## src/rtl/uart_rx_core_if.sv

```systemverilog
// Received-word handshake between the UART receiver and its consumer.
// The receiver drives the word, flags and valid; the consumer drives ready.
interface uart_rx_core_if #(
  parameter int DATA_BITS = 8
);
  logic [DATA_BITS-1:0] data;
  logic                 data_valid;
  logic                 frame_err;
  logic                 parity_err;
  logic                 rx_ready;

  modport master (
    output data,
    output data_valid,
    output frame_err,
    output parity_err,
    input  rx_ready
  );

  modport slave (
    input  data,
    input  data_valid,
    input  frame_err,
    input  parity_err,
    output rx_ready
  );
endinterface

```

## src/rtl/uart_rx_core.sv

```systemverilog
// Oversampling UART receiver with a one-deep output register.
// Framing and parity errors are reported with the word, not dropped.
module uart_rx_core #(
  parameter int OVERSAMPLE = 4,
  parameter int DATA_BITS  = 8,
  parameter int PARITY     = 0,
  parameter int STOP_BITS  = 1
) (
  input  logic               clk,
  input  logic               rst_n,
  input  logic               rxd,
  uart_rx_core_if.master     rx,
  output logic               overrun,
  output logic               busy
);

  localparam logic [5:0] HALF = 6'(OVERSAMPLE / 2 - 1);
  localparam logic [5:0] LAST = 6'(OVERSAMPLE - 1);
  localparam logic [3:0] DLST = 4'(DATA_BITS - 1);
  localparam logic [3:0] SLST = 4'(STOP_BITS - 1);

  typedef enum logic [2:0] {
    IDLE,
    START,
    DATA,
    PAR,
    STOP,
    WAIT_HIGH
  } state_t;

  state_t               st;
  state_t               st_nx;
  logic                 rxd_q;
  logic                 rxd_s;
  logic [5:0]           tick;
  logic [3:0]           bit_cnt;
  logic [DATA_BITS-1:0] shreg;
  logic                 ferr_acc;
  logic                 perr_q;
  logic                 at_last;
  logic                 smp;
  logic                 deliver;
  logic                 par_x;
  logic                 perr_nx;

  always_ff @(posedge clk or negedge rst_n) begin
    if (!rst_n) begin
      rxd_q <= 1'b1;
      rxd_s <= 1'b1;
    end else begin
      rxd_q <= rxd;
      rxd_s <= rxd_q;
    end
  end

  assign at_last = (tick == LAST);
  assign smp     = at_last &&
                   (st == DATA || st == PAR || st == STOP);
  assign par_x   = (^shreg) ^ rxd_s;
  assign perr_nx = (PARITY == 1) ? ~par_x : par_x;

  always_comb begin
    st_nx   = st;
    deliver = 1'b0;
    unique case (st)
      IDLE: begin
        if (!rxd_s) st_nx = START;
      end
      START: begin
        if (tick == HALF) st_nx = rxd_s ? IDLE : DATA;
      end
      DATA: begin
        if (smp && bit_cnt == DLST)
          st_nx = (PARITY != 0) ? PAR : STOP;
      end
      PAR: begin
        if (smp) st_nx = STOP;
      end
      STOP: begin
        if (smp && bit_cnt == SLST) begin
          deliver = 1'b1;
          st_nx   = rxd_s ? IDLE : WAIT_HIGH;
        end
      end
      WAIT_HIGH: begin
        if (rxd_s) st_nx = IDLE;
      end
      default: st_nx = IDLE;
    endcase
  end

  always_ff @(posedge clk or negedge rst_n) begin
    if (!rst_n) begin
      st       <= IDLE;
      tick     <= '0;
      bit_cnt  <= '0;
      shreg    <= '0;
      ferr_acc <= 1'b0;
      perr_q   <= 1'b0;
    end else begin
      st <= st_nx;
      if (st_nx != st || smp) tick <= '0;
      else if (st != IDLE && st != WAIT_HIGH)
        tick <= tick + 6'd1;
      if (st_nx != st) bit_cnt <= '0;
      else if (smp) bit_cnt <= bit_cnt + 4'd1;
      // Flags restart with every accepted start bit
      if (st == START && st_nx == DATA) begin
        ferr_acc <= 1'b0;
        perr_q   <= 1'b0;
      end
      if (st == DATA && smp)
        shreg <= {rxd_s, shreg[DATA_BITS-1:1]};
      if (st == PAR && smp)
        perr_q <= perr_nx;
      if (st == STOP && smp && !rxd_s)
        ferr_acc <= 1'b1;
    end
  end

  always_ff @(posedge clk or negedge rst_n) begin
    if (!rst_n) begin
      rx.data       <= '0;
      rx.data_valid <= 1'b0;
      rx.frame_err  <= 1'b0;
      rx.parity_err <= 1'b0;
      overrun       <= 1'b0;
    end else begin
      overrun <= deliver && rx.data_valid && !rx.rx_ready;
      if (deliver && (!rx.data_valid || rx.rx_ready)) begin
        rx.data       <= shreg;
        rx.frame_err  <= ferr_acc | ~rxd_s;
        rx.parity_err <= (PARITY != 0) && perr_q;
        rx.data_valid <= 1'b1;
      end else if (rx.data_valid && rx.rx_ready) begin
        rx.data_valid <= 1'b0;
      end
    end
  end

  assign busy = (st != IDLE);

endmodule

```

## src/flat_wrapper.sv

```systemverilog
// flat-port wrapper written by rule: the top's interface ports become plain ports
module uart_rx_core_flat 
#(
  parameter int OVERSAMPLE = 4,
  parameter int DATA_BITS  = 8,
  parameter int PARITY     = 0,
  parameter int STOP_BITS  = 1
)
  (clk, rst_n, rxd, overrun, busy, rx_data, rx_data_valid, rx_frame_err, rx_parity_err, rx_rx_ready);
  uart_rx_core_if #(.DATA_BITS(DATA_BITS)) rx_i ();
  input  logic clk;
  input  logic rst_n;
  input  logic rxd;
  output logic overrun;
  output logic busy;
  output wire logic [$bits(rx_i.data)-1:0] rx_data;
  output wire logic [$bits(rx_i.data_valid)-1:0] rx_data_valid;
  output wire logic [$bits(rx_i.frame_err)-1:0] rx_frame_err;
  output wire logic [$bits(rx_i.parity_err)-1:0] rx_parity_err;
  input wire logic [$bits(rx_i.rx_ready)-1:0] rx_rx_ready;
  assign rx_data = rx_i.data;
  assign rx_data_valid = rx_i.data_valid;
  assign rx_frame_err = rx_i.frame_err;
  assign rx_parity_err = rx_i.parity_err;
  assign rx_i.rx_ready = rx_rx_ready;
  uart_rx_core #(.OVERSAMPLE(OVERSAMPLE), .DATA_BITS(DATA_BITS), .PARITY(PARITY), .STOP_BITS(STOP_BITS)) u_core (.clk(clk), .rst_n(rst_n), .rxd(rxd), .rx(rx_i), .overrun(overrun), .busy(busy));
endmodule
```

## config.mk

```make
export PLATFORM = ihp-sg13g2
export DESIGN_NAME = uart_rx_core_flat
export DESIGN_NICKNAME = d
export VERILOG_FILES = /design/src/rtl/uart_rx_core_if.sv /design/src/rtl/uart_rx_core.sv /design/src/flat_wrapper.sv
export SDC_FILE = /design/constraint.sdc
export NUM_CORES = 1
export LEC_CHECK = 0
export BUFFER_PORTS_ARGS = -buffer_cell sg13g2_buf_4
export CAP_MARGIN = 30
export CORE_MARGIN = 17
export CORE_UTILIZATION = 40
export CTS_CLUSTER_SIZE = 5
export DETAILED_ROUTE_END_ITERATION = 7
export PLACE_DENSITY = 0.61
export SKIP_CTS_REPAIR_TIMING = 1
export SLEW_MARGIN = 40
export SYNTH_ARGS = -nofsm -noshare
export SYNTH_HDL_FRONTEND = slang
export SYNTH_SLANG_ARGS = --single-unit
```

## constraint.sdc

```tcl
create_clock -name clk -period 1.4 [get_ports clk]
set_input_delay 0.28 -clock clk [delete_from_list [all_inputs] [get_ports clk]]
set_output_delay 0.28 -clock clk [all_outputs]
set_load 0.01 [all_outputs]
```

==> run summary, run 1 <==
The run finished with clean final reports. The tree is rooted in a buf_4. Clock latency on the worst-skew pair, taken at its later pin, is 0.23 ns. In this run, the number of DRC markers left after iteration 0 of detailed routing was 73. The tools report the sum of Metal4 wire segment lengths after detailed routing as 142 um.

The number of global-route vias before repair was 1243; the number of sinks handled by clock tree synthesis was 35. Entering global routing, the biggest net connects 9 pins. From left edge to right edge, the die measures 122 um. The max-slew violation total from the final report is 0. By startpoint and endpoint, the worst setup path is classified as reg2reg. The post-route netlist has 16.8% of its cells at a drive strength greater than 1. The net count of the finished layout is 191. Endpoint of the worst-slack reg-to-reg timing path: u_core.tick[3]$_DFFE_PN0P_.

For the max-fanout violation count, the log shows 0. The routability-driven placement congestion ratio came out at 0.464. The count of placed standard cells in the final layout, fillers left out is 190, and the clock-pin slew of the registers on the worst-case setup and hold paths is 0.04 ns. In the post-synthesis netlist, the biggest area contributors are dfrbpq_1 (56%), mux2_1 (9.4%), xor2_1 (3.8%).

In this run, distinct cell masters in the synthesized netlist total 31. The routed design could run at a clock period as short as 1.29 ns. The type of element capturing the critical path was a flop. For this run, the top clock speed supported by timing is 774 MHz.

Counting the buffers created by CTS gives 9. The first global-routing pass estimated 7.61 mm of wire. The finished cells cover 3420 um^2.

Across all hold checks on the routed design, the worst slack comes to 0.174 ns. The well tap count was 0. For this block, wires on Metal2 add up to 2.66 mm.

The tools report the final hold violation count as 0. The worst hold path belongs to the class in2reg. After detailed placement, the total cell area comes to 3240 um^2. The top cell type by total area after synthesis was dfrbpq_1.

In this run the worst setup path begins at u_core.bit_cnt[0]$_DFFE_PN0P_. Routed wire length per instance: 24.6 um. Wire segments on Metal3 add up to 1.86 mm in the final route. The initial core utilization is 42.4%. STA classifies the critical path startpoint as a flop. Counting flops and latches in the post-synthesis netlist gives 35.

Counting the fill cells in the layout gives 410. The tools report the number of placed I/O pins as 17. For flop-to-flop paths, the worst setup slack is 0.11 ns.

The number of buffers inserted by port buffering came out at 15. Fraction of the cycle the final worst path needs: 92.2%. Of the synthesized area, sequential elements account for 55.6%. The startpoint of the worst register-to-register path is u_core.bit_cnt[0]$_DFFE_PN0P_. The run gives 14800 um^2 as the overall die area. Across the run, the number of max-cap violations was 0. For the final database, setup skew stands at 0.00666 ns. Maximum clock insertion buffer count: 2.

The via-per-instance ratio is 6.21. Traced cell by cell, the critical path runs through nor4_2 > nand3_1 > a21oi_1 > or4_1 > buf_1 > nor2_1. The worst path meets setup with 0.109 ns of slack.

The combined buffer and inverter count along the critical path was 1. The number of antenna diodes in the final layout is 0. Data arrives at the worst endpoint at 1.40 ns. After detailed routing, the number of remaining DRC violations is 0. The analysis attributes to cell leakage a power of 262 nW. The total overflow left after global routing is 0. Highest fanout seen on the critical path: 7. The height of the die came out at 122 um. The mean instance size in the synthesized netlist is 20.1 um^2, and the longest individual stage delay on the worst path is 0.23 ns. The worst pin sits at a relative slew slack of 90.7%.

For this block, the routed nets add up to 4.67 mm of wire. Across the VDD grid, the largest voltage drop is 4.44 mV. Setup repair after global routing left no endpoint under its margin. For the detailed-routing iteration count for the pre-antenna-repair pass, the log shows 4. The data required time at the worst endpoint came out at 1.51 ns. Dominant synthesized flop cell: dfrbpq_1.

TritonCTS built the clock tree. The logs give 1 for the yosys synthesis warning count and 3 for the level count of the clock H-tree. The floorplan has 22 rows.

The termination of the worst setup path was u_core.tick[3]$_DFFE_PN0P_. The run gives 7260 um^2 as the area of the core. Once detailed placement completed, the half-perimeter wirelength came to 3.44 mm. The global router's overall resource usage was 4.85%; the number of gates on the worst path with buffers counted was 6. The instance count of the mapped netlist is 153. At the pin with the least slew margin, the transition time is 0.234 ns. The net count after synthesis came out at 157. The depth of the worst register-to-register path was 6; the area share of the largest cell type after synthesis was 55.6%. Compared with the post-synthesis result, the final layout area differs by 10.9%. The tools report the number of nets with antenna violations after routing as 0.

Counting tap cells, the placed design contains a total of 175 instances. Power spread over the standard cell area amounts to 802 nW/um^2. The cell area that synthesis handed to floorplanning was 3080 um^2.

For the routed via count, the log shows 1180. On the critical path the largest part of the delay comes from simple AND/OR/NAND/NOR gates. The worst-case setup slack after placement came out at 0.0153 ns. The largest individual stage delay along the critical path comes from the cell dfrbpq_1.

The number of failing setup endpoints in the final timing report was 0. The initial antenna violation count was 0.
[how the worst min path moves through the flow]
stage | depth (start not counted) | to | slack [ns] | startpoint
after global routing | 2 | u_core.rxd_q$_DFF_PN1_ | 0.15 | rxd
after floorplan | 0 | u_core.rxd_s$_DFF_PN1_ | 0.18 | u_core.rxd_q$_DFF_PN1_
after global placement | 0 | u_core.rxd_s$_DFF_PN1_ | 0.19 | u_core.rxd_q$_DFF_PN1_
final | 2 | u_core.rxd_q$_DFF_PN1_ | 0.17 | rxd
after CTS | 2 | u_core.rxd_q$_DFF_PN1_ | 0.16 | rxd
after detailed placement | 0 | u_core.rxd_s$_DFF_PN1_ | 0.19 | u_core.rxd_q$_DFF_PN1_
[layer usage]
layer   part of all wire, %  vias to the layer above  GRT usage (%)
Metal2                   57                      530           13.1
Metal5                    0                        -              0
Metal1                    -                      621              -
Metal4                  3.0                        0          0.225
Metal3                   40                       29           6.87
[where the power goes]
part	switching (W)	total (W)	internal, W
Combinational	0.000332	0.000601	0.000269
Clock	0.000238	0.000484	0.000246
Sequential	0.000107	0.00166	0.00155
Total	0.000677	0.00274	0.00207
[layout make-up]
type | count | area, um^2 | area share, %
clock inverter | 5 | 27.2 | 0.796
tie | 1 | 7.26 | 0.212
clock buffer | 9 | 131 | 3.82
inverter | 8 | 43.5 | 1.27
multi-input combinational | 101 | 1160 | 33.9
sequential | 35 | 1710 | 50.2
timing repair buffer | 31 | 337 | 9.87
[flip-flops by register name, indices dropped and copies added, names as in the netlist]
signal and flops:
u_core.bit_cnt 4, u_core.ferr_acc 1, u_core.overrun 1, u_core.rx.data 8, u_core.rx.data_valid 1, u_core.rx.frame_err 1, u_core.rxd_q 1, u_core.rxd_s 1
u_core.shreg 8, u_core.st 3, u_core.tick 6
[Yosys cell counts, types with 2 or more instances]
library cell	instances
dfrbpq_1	35
mux2_1	16
nor2_1	13
nand2_1	12
nand3_1	9
o21ai_1	9
inv_1	8
xor2_1	8
a21oi_1	5
and2_1	4
buf_8	4
nand2b_1	4
or4_1	3
xnor2_1	3
a221oi_1	2
and2_2	2
nand4_1	2
[metrics by stage]
stage	total power (W)	TNS (ns)	util, %
finish	0.00274	0	47.1
global route	0.00288	0	47.1
CTS	0.00276	-0.0264	46.8
detailed placement	0.00226	0	44.6
global placement	0.00225	0	44.6
floorplan	0.00218	0	-
[cells in the final DEF (no fill, tap or decap), drive strengths merged]
cell type,synthesis,layout
a21o,1,1
o21ai,9,9
nor4,2,2
inv,8,13
nand2,12,12
and3,1,1
a221oi,2,2
nor2b,1,1
or3,1,1
and2,6,6
or4,3,3
xor2,8,8
dfrbpq,35,35
nor2,13,13
nor3,1,1
buf,8,40
nand2b,4,4
tielo,1,1
xnor2,3,3
a22oi,1,1
and4,1,1
mux2,16,16
a21oi,5,5
nand4,2,2
nand3,9,9
[cell families (layout without fill, tap and decap cells)]
group                  after synthesis  count (layout)  synth area share, %
AO/OA/AOI/OAI                       18              18                 5.83
XOR/XNOR                            11              11                 5.18
buffers and inverters               16              53                 6.95
flip-flops                          35              35                 55.6
multiplexers                        16              16                 9.42
other                                1               1                0.235
AND/OR/NAND/NOR                     56              56                 16.8
Note: power is estimated with default switching activity, not from simulation.
==> inputs of run 2 (changes only) <==
Settings changed: ABC_CLOCK_PERIOD_IN_PS set to 1300.
Clock period 1.4 ns to 1.3 ns, I/O delays scaled along.
==> run 2 against run 1 <==
- clock skew up 0.0011 ns
- critical endpoint is now u_core.shreg[5]$_DFFE_PN0P_
- die area unchanged
- highest routed layer unchanged
- sequential share of layout area down 0.37 points
- design area up 0.74%
- combinational power up 17%
- first-iteration DRC count up 32%
==> run summary, run 2 (synthesis gave the netlist of run 1 again) <==
For the detailed-routing iteration count for the pre-antenna-repair pass, the log shows 4 (unchanged). Wire length of the first global-routing pass: 7.56 mm (-0.66%). The total cell area at the placement stage came out at 3270 um^2 (+0.95%). The largest registers in the layout are u_core.rx.data x8, u_core.shreg x8, u_core.tick x6. The pin count of the biggest net entering global routing was 9 (unchanged). Type of element capturing the critical path: a flop. The max-slew violation total from the final report is 0 (unchanged). The logs give 2.56 mm (-3.9%) for the wire length the detailed router placed on Metal2 and 42.4% (unchanged) for the initial core utilization. Leakage dissipation: 256 nW (-2.1%). The via-per-instance ratio came out at 6.08 (-2.0%).

Max-fanout violation count: 0 (unchanged). Traced cell by cell, the critical path runs through nor4_2 > and2_2 > and2_2 > and2_2 > mux2_1. The hold path depth was 2 (unchanged); the depth of the worst register-to-register path was 5 (-1). The number of buffers inserted by port buffering was 15 (unchanged).

The global router's overall resource usage was 4.90% (+0.049 points). The library cell used most frequently in the layout, excluding fill and tap cells, is dfrbpq_1. The transition time of the tightest slew-check pin is 0.245 ns (+0.0112 ns). The sum of negative setup slack is 0 ns (unchanged). Max-capacitance violation count: 0 (unchanged). Tracing the worst setup path back leads to its startpoint at u_core.tick[3]$_DFFE_PN0P_. The number of core rows came out at 22 (unchanged). The maximum vdd drop was 5.19 mV (+17%); the number of gates on the worst path with buffers counted was 5 (-1). The number of filler instances in the final layout was 429 (+4.6%). The overall die area is 14800 um^2 (unchanged). The number of placed I/O pins was 17 (unchanged); the number of global-route vias before repair was 1184 (-4.7%). Setup repair after global routing could not meet its margin everywhere. The root buffer cell is buf_4.

The height of the die is 122 um (unchanged), and the area growth from synthesis to layout is 11.7%. The detailed-routed wire length on Metal3 is 1.90 mm (+2.0%). The post-layout minimum cycle time works out to 1.21 ns (-0.0816 ns). For the well tap count, the log shows 0 (unchanged). The run gives 2 (unchanged) as the maximum clock insertion buffer count. The tools report the total non-filler cell area in the finished layout as 3440 um^2 (+0.74%). The clock-pin slew of the registers on the worst-case setup and hold paths was 0.04 ns (about the same); the detailed-route wire length was 4.66 mm (-0.26%).

TritonCTS built the clock tree. The number of sinks handled by clock tree synthesis came out at 35 (unchanged). For the routed via count, the log shows 1162 (-1.5%). The kind of cell with the highest combined delay along the critical path is simple AND/OR/NAND/NOR gates. The longest individual stage delay on the worst path came out at 0.22 ns (about the same).

The library cells used most frequently in the layout, excluding fill and tap cells, are dfrbpq_1 (35), buf_4 (24), mux2_1 (16), buf_1 (14). For the achievable frequency, the log shows 827 MHz (+6.7%). The highest fanout seen on the critical path came out at 8 (+1). The cell that appears most often on the critical path is and2_2. For the final-stage net count, the log shows 192 (+0.52%). The initial antenna violation count was 0 (unchanged); the worst setup margin was 0.0904 ns (-0.0184 ns). Area of the core: 7260 um^2 (unchanged).

The critical path class is reg2reg. The final antenna diode count is 0 (unchanged), and the setup slack on the worst flop-to-flop path is 0.09 ns (-0.02 ns). The detailed-placement wirelength estimate was 3.44 mm (about the same); the routed wire length per instance was 24.4 um (-0.78%). The clock insertion delay at the later pin of the skew report was 0.23 ns (about the same).

For the routability-driven placement congestion ratio, the log shows 0.463 (about the same). The width of the chip was 122 um (unchanged). The overall power after layout is 0.00300 W (+9.3%). Remaining routing DRC violations: 0 (unchanged). STA classifies the critical path startpoint as a flop. The worst-case setup slack after placement was 0.0637 ns (+0.0484 ns); the level count of the clock H-tree was 3 (unchanged). The tightest min-delay check is of the in2reg type. The power per standard cell area was 870 nW/um^2 (+8.5%). The normalized max-slew margin was 90.2% (-0.45 points).

The run finished with clean final reports. The number of nets with antenna violations after routing came out at 0 (unchanged). The fraction of the cycle the final worst path needs is 93.0% (+0.82 points). Endpoint of the worst-slack reg-to-reg timing path: u_core.shreg[5]$_DFFE_PN0P_.

The leftover overflow at the end of global routing was 0 (unchanged). Cell with the largest stage delay on the worst path: dfrbpq_1. The sum of Metal4 wire segment lengths after detailed routing was 198 um (+39%); the fraction of layout instances using a drive strength above 1 was 17.8% (+0.96 points). Data required time at the worst endpoint: 1.41 ns (-0.10 ns). The run gives 96 (+32%) as the DRC marker count from the first detailed-route iteration. Largest clock skew in the final design: 0.00773 ns (+0.00108 ns). The tools report the number of failing setup endpoints in the final timing report as 0 (unchanged). In this run the critical register-to-register path is launched from u_core.tick[3]$_DFFE_PN0P_.

The combined buffer and inverter count along the critical path came out at 0 (-1). The tools report the data arrival at the endpoint of the critical path as 1.31 ns (-0.09 ns). The termination of the worst setup path is u_core.shreg[5]$_DFFE_PN0P_. The logs give 9 (unchanged) for the number of clock buffers inserted by TritonCTS and 0 (unchanged) for the final hold violation count.

The final hold slack was 0.152 ns (-0.0222 ns).
[run 2: report_power, final]
| part | switching, W | internal, W |
|---|---|---|
| Clock | 0.000252 | 0.000265 |
| Sequential | 0.000108 | 0.00167 |
| Combinational | 0.000369 | 0.000333 |
| Total | 0.000729 | 0.00227 |
[run 2: metal layers]
layer,global-route usage (%),part of all wire (%),up-vias
Metal5,0,0,-
Metal4,0.193,4.3,0
Metal3,7.02,41,31
Metal2,13.2,55,503
Metal1,-,-,628
[run 2: final cells by class]
class	instances	area, um^2	area share (%)
multi-input combinational	101	1160	33.7
timing repair buffer	32	361	10.5
clock inverter	5	27.2	0.790
clock buffer	9	131	3.79
tie	1	7.26	0.211
sequential	35	1710	49.8
inverter	8	43.5	1.26
[run 2: how the worst min path moves through the flow]
stage                                 startpoint                      to  slack, ns
after floorplan           u_core.rxd_q$_DFF_PN1_  u_core.rxd_s$_DFF_PN1_       0.18
after global placement    u_core.rxd_q$_DFF_PN1_  u_core.rxd_s$_DFF_PN1_       0.19
after detailed placement  u_core.rxd_q$_DFF_PN1_  u_core.rxd_s$_DFF_PN1_       0.19
after CTS                                    rxd  u_core.rxd_q$_DFF_PN1_       0.14
after global routing                         rxd  u_core.rxd_q$_DFF_PN1_       0.12
final                                        rxd  u_core.rxd_q$_DFF_PN1_       0.15
[run 2: worst reg2reg max path: cells and delay by family (launching register included)]
family        cells  stage delay [ns]
flops             1             0.22
mux               1             0.19
simple gates      4             0.68
[run 2: through the flow]
stage          instances  util (%)
5_1_grt              191      47.4
6_report             191      47.4
4_1_cts              191      47.2
3_5_place_dp         177      45.1
2_1_floorplan        153         -
3_3_place_gp         177      45.1
